--- src/rtl/e_run_sequencer.sv ---
// e_run_sequencer: orchestrates one "compute e" run. It kicks the calculator,
// then the binary-to-decimal converter, captures the streamed decimal digits
// into a local buffer for the display, and guards every wait with a watchdog.
module e_run_sequencer #(
  parameter int MAX_DIGITS = 150,
  parameter int CONV_HOLD  = 2,
  parameter int TIMEOUT    = 50_000_000
) (
  input  logic       CLOCK_50,
  input  logic       rst,
  input  logic       go,
  output logic       calc_start,
  input  logic       calc_done,
  output logic       conv_start,
  input  logic       conv_valid,
  input  logic [3:0] conv_decimal,
  input  logic       conv_done,
  input  logic [7:0] rd_addr,
  output logic [3:0] rd_data,
  output logic [7:0] digit_count,
  output logic       busy,
  output logic       ready,
  output logic       error,
  output logic       ovf
);

  localparam int AW     = (MAX_DIGITS > 1) ? $clog2(MAX_DIGITS) : 1;
  localparam int WD_MAX = (TIMEOUT > CONV_HOLD) ? TIMEOUT : CONV_HOLD;
  localparam int WDW    = $clog2(WD_MAX + 1);

  typedef enum logic [2:0] {
    IDLE, CALC_START, CALC_WAIT, CONV_START, CONV_RUN, READY, ERROR
  } state_e;

  state_e           state_q, state_d;
  logic [WDW-1:0]   wdog_q, wdog_d;
  logic [7:0]       count_q, count_d;
  logic             ovf_q, ovf_d;
  logic             calc_start_q, conv_start_q, busy_q, ready_q, error_q;
  logic [3:0]       rd_data_q;
  logic             wr_en;
  logic [AW-1:0]    wr_addr;
  logic             wdog_limit;

  logic [3:0]       mem [MAX_DIGITS];

  assign wdog_limit = (wdog_q == WDW'(TIMEOUT - 1));
  assign wr_addr    = count_q[AW-1:0];

  // Next-state, digit capture and watchdog decisions.
  always_comb begin
    // NOTE: every signal gets a default before the case so no path leaves it
    // unassigned; otherwise synthesis would infer a latch.
    state_d = state_q;
    count_d = count_q;
    ovf_d   = ovf_q;
    wr_en   = 1'b0;
    wdog_d  = '0;

    case (state_q)
      IDLE, READY, ERROR: if (go) state_d = CALC_START;
      CALC_START:         state_d = CALC_WAIT;
      CALC_WAIT: begin
        if (calc_done)       state_d = CONV_START;
        else if (wdog_limit) state_d = ERROR;
      end
      CONV_START: begin
        // The watchdog doubles as the hold counter: it restarts on entry.
        if (wdog_q == WDW'(CONV_HOLD - 1)) state_d = CONV_RUN;
        else if (wdog_limit)               state_d = ERROR;
      end
      CONV_RUN: begin
        if (conv_done)       state_d = READY;
        else if (wdog_limit) state_d = ERROR;
      end
      default:            state_d = IDLE;
    endcase

    // Digits are accepted only while the converter is active.
    if ((state_q == CONV_START || state_q == CONV_RUN) && conv_valid) begin
      if (count_q < 8'(MAX_DIGITS)) begin
        wr_en   = 1'b1;
        count_d = count_q + 8'd1;
      end else begin
        ovf_d = 1'b1;
      end
    end

    // A new run starts with an empty buffer and a clean overflow flag.
    if (state_d == CALC_START) begin
      count_d = '0;
      ovf_d   = 1'b0;
    end

    // Watchdog runs only in waiting states and restarts on any transition.
    if (state_d == state_q &&
        (state_q == CALC_WAIT || state_q == CONV_START || state_q == CONV_RUN))
      wdog_d = wdog_q + 1'b1;
  end

  // State, counters and registered status outputs.
  always_ff @(posedge CLOCK_50 or posedge rst) begin
    if (rst) begin
      state_q      <= IDLE;
      wdog_q       <= '0;
      count_q      <= '0;
      ovf_q        <= 1'b0;
      calc_start_q <= 1'b0;
      conv_start_q <= 1'b0;
      busy_q       <= 1'b0;
      ready_q      <= 1'b0;
      error_q      <= 1'b0;
    end else begin
      // NOTE: non-blocking assignments so every register samples the values
      // from before this edge, independent of statement order.
      state_q      <= state_d;
      wdog_q       <= wdog_d;
      count_q      <= count_d;
      ovf_q        <= ovf_d;
      calc_start_q <= (state_d == CALC_START);
      conv_start_q <= (state_d == CONV_START);
      busy_q       <= (state_d == CALC_START) || (state_d == CALC_WAIT) ||
                      (state_d == CONV_START) || (state_d == CONV_RUN);
      ready_q      <= (state_d == READY);
      error_q      <= (state_d == ERROR);
    end
  end

  // Digit buffer write port.
  always_ff @(posedge CLOCK_50) begin
    // NOTE: the buffer has no reset so it maps onto plain RAM; stale entries
    // are hidden by the digit_count guard on the read side.
    if (wr_en) mem[wr_addr] <= conv_decimal;
  end

  // Registered display read; addresses beyond the stored digits read as 0.
  always_ff @(posedge CLOCK_50 or posedge rst) begin
    if (rst)                    rd_data_q <= '0;
    else if (rd_addr < count_q) rd_data_q <= mem[rd_addr[AW-1:0]];
    else                        rd_data_q <= '0;
  end

  assign calc_start  = calc_start_q;
  assign conv_start  = conv_start_q;
  assign busy        = busy_q;
  assign ready       = ready_q;
  assign error       = error_q;
  assign ovf         = ovf_q;
  assign digit_count = count_q;
  assign rd_data     = rd_data_q;

endmodule

--- config.mk ---
export PLATFORM = ihp-sg13g2
export DESIGN_NAME = e_run_sequencer
export DESIGN_NICKNAME = d
export VERILOG_FILES = /design/src/rtl/e_run_sequencer.sv
export SDC_FILE = /design/constraint.sdc
export NUM_CORES = 1
export LEC_CHECK = 0
export BUFFER_PORTS_ARGS = -buffer_cell sg13g2_buf_1
export CORE_UTILIZATION = 55
export CTS_CLUSTER_SIZE = 4
export DETAILED_ROUTE_END_ITERATION = 8
export PLACE_DENSITY = 0.77
export SLEW_MARGIN = 20
export SYNTH_ARGS = -nofsm -noshare
export SYNTH_HDL_FRONTEND = slang
export SYNTH_SLANG_ARGS = --single-unit
--- constraint.sdc ---
create_clock -name CLOCK_50 -period 1.7 [get_ports CLOCK_50]
set_input_delay 0.255 -clock CLOCK_50 [delete_from_list [all_inputs] [get_ports CLOCK_50]]
set_output_delay 0.255 -clock CLOCK_50 [all_outputs]
set_load 0.005 [all_outputs]
# Word-level counts from Yosys, hierarchy flattened
# Memories as Yosys holds them, arrays and structs flattened.
# Cells that the tools add are included.
# totals
latchBits,0
ramBits,600
rom_bits,0
output_inout_bits,18
memories,1
wordCells,63
register_bits,47
inputBits,18
# classes
shifts,0
n_addsub,2
order_cmp,2
div,0
n_eq_ne,16
n_reduce_logical,14
n_mux,18
n_bitwise,0
mul,0
# memory_table
name,depth,word_bits,read_ports,rd_ports_with_merged_regs,wr,line_no,rtl
mem,150,4,1,0,1,45,logic [3:0] mem [MAX_DIGITS];
# op_table
operator,n
"adder 26 x 1 -> 26 bit, second input constant",1
"== test 26 x 1 -> 1 bit, second input constant",1
"== test 26 bit, second input constant",1
two-way mux 26 bit,1
two-way mux 8 bit,3
"== test 3 bit, second input constant",6
two-way mux 3 bit,5
one-hot mux 3 bit (5 select lines),1
"== test 3 x 2 -> 1 bit, second input constant",4
"adder 8 x 1 -> 8 bit, second input constant",1
< comparator 8 bit,1
"< comparator 8 bit, second input constant",1
two-way mux 1 bit,7
"== test 3 x 1 -> 1 bit, second input constant",2
logical OR 1 bit,6
two-way mux 4 bit,1
AND reduction 2 bit,2
nonzero test 2 bit,2
== test 3 bit,1
logical NOT 3 bit,1
OR reduction 3 bit,1
logical AND 1 bit,2
"!= test 2 x 1 -> 1 bit, second input constant",1

# Longest topological paths before layout
# Gate-level depths: netlist of the first run.
# depth
word_depth,8
depth_mapped,12

# Worst setup path after synthesis of the first run
# Ideal clock, no wire load.
# synth_timing
path_kind,input to register
start,in rd_addr[2]
end,"reg rd_data_q[3], in the netlist rd_data[3]"
setup_ps,137
n_path_buf,4
t_arrival_ps,1450
cell_stages,8
required_time_ps,1563
path_slack_ps,113
cell_sequence,buf_1 buf_2 buf_4 buf_4 mux4_1 mux4_1 o21ai_1 a221oi_1
# synth_via
elab_chain_len,2
elab_cells_between_ends,3
cone_classes,order compare (1); mux (1); memory (1)
# synth_lines
item,line_no,rtl
from (decl),18,"input logic [7:0] rd_addr,"
memory read (150 x 4 bit) / < comparator 8 bit (equally long branches),-,
two-way mux 4 bit (*),139,else if (rd_addr < count_q) rd_data_q <= mem[rd_addr[AW-1:0]];
to (signal assigned),139,
to (decl),40,logic [3:0] rd_data_q;
# Every way passes the cells marked *; elsewhere a longest branch is shown, timed or not.
# A chain may end at the register's enable or synchronous reset.

# Final worst setup path of the first run
# layout_timing
start,reg state_q[0]
end,mem mem[99][2]
# layout_via
elab_chain_len,6
elab_cells_between_ends,7
cone_classes,eq/ne (2); mux (3); reduce/logical (2)
# layout_lines
item,line_no,rtl
from (decl),35,"state_e state_q, state_d;"
from (signal assigned),116,state_q <= state_d;
== test 3 x 2 -> 1 bit / == test 3 bit (equally long branches),80,if ((state_q == CONV_START || state_q == CONV_RUN) && conv_valid) begin
logical OR 1 bit (*),80,
logical AND 1 bit (*),80,
two-way mux 1 bit (*),80,
two-way mux 1 bit (*),133,if (wr_en) mem[wr_addr] <= conv_decimal;
two-way mux 1 bit (implied by the code) (*),133,
to (decl),45,
# Marks and branches as above.

==> results of run 1 <==
==> what timing repair did <==
item | in CTS | in global routing
gates resized for setup | 12 | 134
endpoints found under the setup margin | 333 | 561
setup buffers | 19 | 69
gates cloned | 0 | 0
endpoints found under the hold margin | 0 | 0
pin swaps | 8 | 30
==> layout make-up <==
| class | count | share of cell area |
|---|---|---|
| Clock inverter | 1 | 0.0000727 |
| Inverter | 22 | 0.00162 |
| Timing Repair Buffer | 482 | 0.0790 |
| Tie cell | 600 | 0.0581 |
| Sequential cell | 647 | 0.423 |
| Clock buffer | 213 | 0.129 |
| Multi-Input combinational cell | 1411 | 0.309 |
==> power by group through the flow <==
stage | Sequential (W) | Combinational, W | Clock, W
after floorplan | 0.0213 | 0.00198 | 0
after global routing | 0.0213 | 0.00331 | 0.0253
after detailed placement | 0.0214 | 0.00256 | 0
after CTS | 0.0213 | 0.00264 | 0.0246
final | 0.0213 | 0.00310 | 0.0246
after global placement | 0.0214 | 0.00251 | 0
==> routing by layer <==
layer   share of wire  wire, µm  GRT usage  vias to the layer above
Metal5        0.00099       120          0                        -
Metal4          0.041      4910    0.00437                       14
Metal3           0.45     54000      0.198                      651
Metal2           0.51     62200      0.293                    10300
Metal1              -         -          -                    10500
==> metrics by stage <==
step / setup slack, ps / hold slack (ps) / total power (W) / utilization
3_5_place_dp: -299 / 309 / 0.0240 / 0.621
6_report: -80.0 / 211 / 0.0490 / 0.734
5_1_grt: -159 / 171 / 0.0499 / 0.734
2_1_floorplan: 113 / 289 / 0.0233 / -
4_1_cts: -23.4 / 162 / 0.0485 / 0.718
3_3_place_gp: -262 / 293 / 0.0239 / 0.621
==> cells in the final DEF (no fill, tap or decap), types with 24 or more instances in the layout <==
master    count
dfrbpq_1    638
mux2_1      628
tiehi       600
buf_1       279
buf_16      231
mux4_1      139
buf_8        83
nand2_2      81
buf_2        67
nor2_1       66
nor2_2       66
nand2_1      62
o21ai_1      45
nand2b_1     41
nor3_1       37
buf_4        35
a21oi_1      33
a22oi_1      33
nor2b_1      24
==> critical path: cells and delay by family (launching register included) <==
family / cells / cell delay, ps
compound gates: 1 / 80
buf+inv: 7 / 690
simple gates: 5 / 480
flops: 1 / 200
mux: 1 / 210
==> sequential cells by signal (all words and copies together) (netlist names), 3 cells and up <==
register / flops
wdog_q: 26
digit_count: 8
state_q: 3
rd_data: 4
mem: 600
==> kinds of logic (layout without fill, tap and decap cells) <==
group	Yosys count	count (layout)
mux	767	767
flops	647	647
simple gates	481	481
buf+inv	257	718
compound gates	132	132
xor+xnor	31	31
other cells	1	600
==> worst max-delay path by stage <==
stage / from / to / cells after the start
after CTS: state_q[0] / wdog_q[20] / 17
after global routing: state_q[0] / mem[117][0] / 14
after floorplan: rd_addr[2] / rd_data[3] / 8
after detailed placement: rd_addr[2] / rd_data[2] / 10
after global placement: rd_addr[2] / rd_data[2] / 10
final: state_q[0] / mem[99][2] / 14
==> reports/qor.txt, run 1 <==
Status -> finished with violations
Failing checks -> max-fanout violations, negative setup slack
Sw Pwr -> 0.00828 W
FF-to-FF setup slack -> -80 ps
Placed Cells incl. Taps -> 3089
DRT Wirelength -> 121 mm
Post-synthesis sequential area ratio -> 0.556
First-iteration detailed-routing DRC count -> 1326
Synth cell types -> 36
Core Area -> 102000 µm²
Fillcell total -> 3586
Initial antenna violation count -> 0
Mean Syn Cell Area -> 24.6 µm²
Simple-Gate Fraction of Synth Area -> 0.0776
Internal -> 0.0407 W
RSZ-0062 raised after global routing -> true
CP endpoint kind -> register
WL/cell -> 35.9 µm
Reg power frac -> 0.434
Post-synthesis mux area share -> 0.293
Clk sink count -> 647
Final worst setup slack -> -80.0 ps
Die X -> 357 µm
R2R cell count -> 14
Worst-path clk slew -> 20 ps
PD cells -> 654 nW/µm²
Hold depth -> 4
Crit path kind -> reg2reg
Final Hold Viols -> 0
CP max-delay cell -> mux2_1
Worst EP required -> 1980 ps
Reg area -> 31700 µm²
Vias in the first global route -> 22600
Num tapcells -> 0
Area contributors post-synth -> dfrbpq_1 56%, mux2_1 20%, mux4_1 9.3%
R2R Path Start -> state_q[0]
Router iterations before antenna repair -> 5
Port buffer count -> 35
Routability cong. -> 0.528
Worst hold path class -> in2reg
Cell Rows -> 84
Count leader, synth -> dfrbpq_1
Max cap viols -> 0
Die area -> 127000 µm²
Fmax achieved -> 562 MHz
FF+latch count, synth -> 647
Main combinational cell family by area after synthesis -> multiplexers
GRT Total Usage -> 0.122
Setup violators final -> 124
Syn Inst Count -> 2316
Synth warnings -> 1
Worst Path Arrival -> 2060 ps
Post-DRT Antenna Nets -> 0
Number of max-fanout violations in the final report -> 1
Sw Share -> 0.169
Power share of the combinational group -> 0.063
Initial Utilization -> 0.559
Die height -> 357 µm
Final Instance Count excl. Fillers -> 3376
Tcrit/Tclk final -> 1.05
H-tree levels -> 5
Xor and xnor area share after synthesis -> 0.00789
CTS tree -> built
Io pins -> 36
Largest net degree at the start of global routing -> 17
DP Area -> 63400 µm²
Crit Path Max Fanout -> 8
Area Growth Syn to Fin -> 31.3%
Peak VDD IR -> 0.00844 V
Pleak -> 2450 nW
Min-delay src -> rd_addr[7]
CP startpoint kind -> register
Mapped Area -> 57000 µm²
Clock Tree Buf Depth -> 4
Post-synth top area share -> 0.556
Fin Setup TNS -> -4090 ps
Hold Path End -> rd_data[0]
Final Skew -> 17.9 ps
Cell Chain, Critical Path -> nand2b_1 -> buf_1 -> nor2_2 -> o21ai_1 -> buf_4 -> buf_8 -> nor3_2 -> buf_1 -> nand3_1 -> buf_2 -> buf_2 -> buf_8 -> nor2_2 -> mux2_1
Worst Tran Pin Value -> 457 ps
Clock power frac -> 0.502
Num CTS Buffers -> 211
Post-synthesis compound-gate area fraction -> 0.0239
Multi-input gate area -> 23100 µm²
Worst relative slew slack -> 0.818
Root Buffer -> buf_16
Antenna diodes -> 0
Hold-fix buffers, CTS -> 0
Layout Nets -> 3393
First-pass GRT wire length -> 178 mm
Share of layout cells above drive strength 1 -> 0.176
Synth Flop Type -> dfrbpq_1
Fin. max-slew vios -> 0
DP HPWL -> 86.8 mm
Gr ovfl total -> 0
Insertion delay to the later sink of the worst-skew pair -> 410 ps
Vias/cell -> 6.38
Total number of vias -> 21500
Min Tclk post-route -> 1780 ps
# DRC -> 0
Reg2reg end -> mem[99][2]
Fin area -> 74900 µm²
Largest area contributor in the netlist -> dfrbpq_1
Synth top cells by count -> 647 x dfrbpq_1, 628 x mux2_1, 139 x mux4_1
Worst stage delay on the critical path -> 210 ps
Power figures use the tool's default switching activity.
==> run 2: changes to the inputs <==
CELL_PAD_IN_SITES_DETAIL_PLACEMENT = 0   (was not set)
CELL_PAD_IN_SITES_GLOBAL_PLACEMENT = 1   (was not set)
CORE_UTILIZATION = 54   (was 55)
PLACE_DENSITY = 0.85   (was 0.77)
RECOVER_POWER = 50   (was not set)
==> reports/qor.txt, run 2 (synthesis results as in run 1) <==
Status -> finished with violations
Failing checks -> max-fanout violations
R2R Path Start -> state_q[2]
Largest register by flop count -> mem
Fin area -> 73700 µm² (-1.6%)
Metal4 routed WL -> 3.30 mm (-33%)
Worst hold path class -> in2async
DP Area -> 63800 µm² (+0.56%)
Num tapcells -> 0 (unchanged)
Worst Tran Pin Value -> 607 ps (+150 ps)
Setup violators final -> 0 (-100%)
CTS tree -> built
Clock Tree Buf Depth -> 4 (unchanged)
GRT Total Usage -> 0.118 (-0.00380)
PnR Total Power -> 0.0487 W (-0.61%)
Die X -> 360 µm (+0.83%)
Gr ovfl total -> 0 (unchanged)
Worst Path Arrival -> 1930 ps (-130 ps)
Share of layout cells above drive strength 1 -> 0.166 (-0.0102)
Initial antenna violation count -> 1 (+1)
Fin. max-slew vios -> 0 (unchanged)
Final Hold Viols -> 0 (unchanged)
PD cells -> 660 nW/µm² (+0.98%)
Pleak -> 2570 nW (+5.0%)
Max cap viols -> 0 (unchanged)
Largest register FFs -> 600 (unchanged)
Min Tclk post-route -> 1650 ps (-128 ps)
Vias/cell -> 6.24 (-2.3%)
Commonest non-fill, non-tap cell in the layout -> dfrbpq_1
Routability cong. -> 0.503 (-4.7%)
Tcrit/Tclk final -> 0.972 (-0.0752)
Commonest cells after routing, fill and taps aside -> 644 x dfrbpq_1, 628 x mux2_1, 600 x tiehi
Total number of vias -> 20800 (-3.6%)
CP startpoint kind -> register
Hold Worst Slack -> 160 ps (-51.3 ps)
Area Growth Syn to Fin -> 29.3%
Initial Utilization -> 0.547 (-0.0115)
H-tree levels -> 5 (unchanged)
Post-DRT Antenna Nets -> 0 (unchanged)
Worst-path clk slew -> 20 ps (about the same)
# DRC -> 0 (unchanged)
Root Buffer -> buf_16
Crit path kind -> reg2reg
DRT Wirelength -> 118 mm (-2.4%)
Cell Chain, Critical Path -> nand2b_2 -> nor2_2 -> o21ai_1 -> buf_4 -> nand3b_1 -> buf_1 -> nor2_1 -> buf_2 -> nand2_1 -> mux2_1
Peak VDD IR -> 0.0142 V (+68%)
R2R cell count -> 10 (-4)
Finished Core Util -> 0.707 (-0.0264)
Fillcell total -> 4115 (+15%)
Number of max-fanout violations in the final report -> 1 (unchanged)
CP max-delay cell -> nor2_1
Metal3 WL post-DR -> 53.2 mm (-1.3%)
First-pass GRT wire length -> 176 mm (-1.0%)
WL/cell -> 35.5 µm (-1.1%)
Die height -> 360 µm (+0.83%)
First-iteration detailed-routing DRC count -> 1141 (-14%)
Final Skew -> 15.2 ps (-2.77 ps)
Cell Rows -> 85 (+1.2%)
DP HPWL -> 87.5 mm (+0.83%)
Io pins -> 36 (unchanged)
Core Area -> 104000 µm² (+2.1%)
Reg area -> 31700 µm² (about the same)
Fin Setup TNS -> 0 ps (+4090 ps)
Num CTS Buffers -> 211 (unchanged)
Worst relative slew slack -> 0.758 (-0.0598)
Die area -> 130000 µm² (+1.7%)
Router iterations before antenna repair -> 5 (unchanged)
Worst stage delay on the critical path -> 190 ps (-20 ps)
Critical path launch point -> state_q[2]
Crit Path Max Fanout -> 5 (-3)
CP endpoint kind -> register
Uppermost layer routed -> Metal5
Clk sink count -> 647 (unchanged)
Antenna diodes -> 0 (unchanged)
Worst EP required -> 1980 ps (about the same)
Layout Nets -> 3347 (-1.4%)
Largest net degree at the start of global routing -> 17 (unchanged)
Vias in the first global route -> 22400 (-0.86%)
Fmax achieved -> 605 MHz (+7.7%)
Multi-input gate area -> 23000 µm² (-0.55%)
Wl on Metal2 -> 61.6 mm (-0.94%)
Insertion delay to the later sink of the worst-skew pair -> 410 ps (about the same)
Port buffer count -> 35 (unchanged)
run 2: changes by cell type in the layout (fill, tap and decap cells not counted), sizes merged:
cell  change
buf      -46
run 2: path summary, 6_finish.rpt:
kind	endpoint	slack [ps]
worst max-delay path	mem[58][2]	50
worst min-delay path	conv_start	160
worst max register to register	mem[58][2]	50
worst min register to register	wdog_q[0]	290
max in group asynchronous	rd_data[2]	920
min in group CLOCK_50	rd_data[3]	170
run 2: final cells by class:
class,instances,area share
clock buffers,213,0.131
clock inverters,1,0.0000738
inverters,22,0.00162
multi-input cells,1411,0.312
flip-flops and latches,647,0.430
tie cells,600,0.0591
repair buffers,436,0.0661
run 2: stage by stage:
stage                     std cells  worst slack (ps)
after floorplan                2915               113
after global placement         3102             -80.8
after detailed placement       3102              -114
after CTS                      3318              1.25
after global routing           3330             -67.5
final                          3330              47.9
run 2: timing repair:
| action | 4_1_cts | 5_1_grt |
|---|---|---|
| gates resized for setup | 3 | 38 |
| setup buffers | 2 | 12 |
| hold buffers | 0 | 0 |
| endpoints found under the hold margin | 0 | 0 |
| pin swaps | 1 | 10 |
| setup endpoints to repair | 140 | 332 |
run 2: critical path, delay by kind of cell, from the launching register on:
family | cells | cell delay, ps
simple gates | 5 | 680
buf+inv | 3 | 390
flops | 1 | 180
mux | 1 | 180
compound gates | 1 | 80
run 2: per-layer routing:
layer   up-vias  GRT usage
Metal1    10400          -
Metal3      482      0.193
Metal5        -          0
Metal4       24    0.00285
Metal2     9818      0.284
run 2: where the power goes:
group	total (W)	internal [W]	switching (W)
combinational	0.00282	0.00122	0.00160
sequential	0.0213	0.0211	0.000141
clock	0.0246	0.0182	0.00644
total	0.0487	0.0405	0.00818
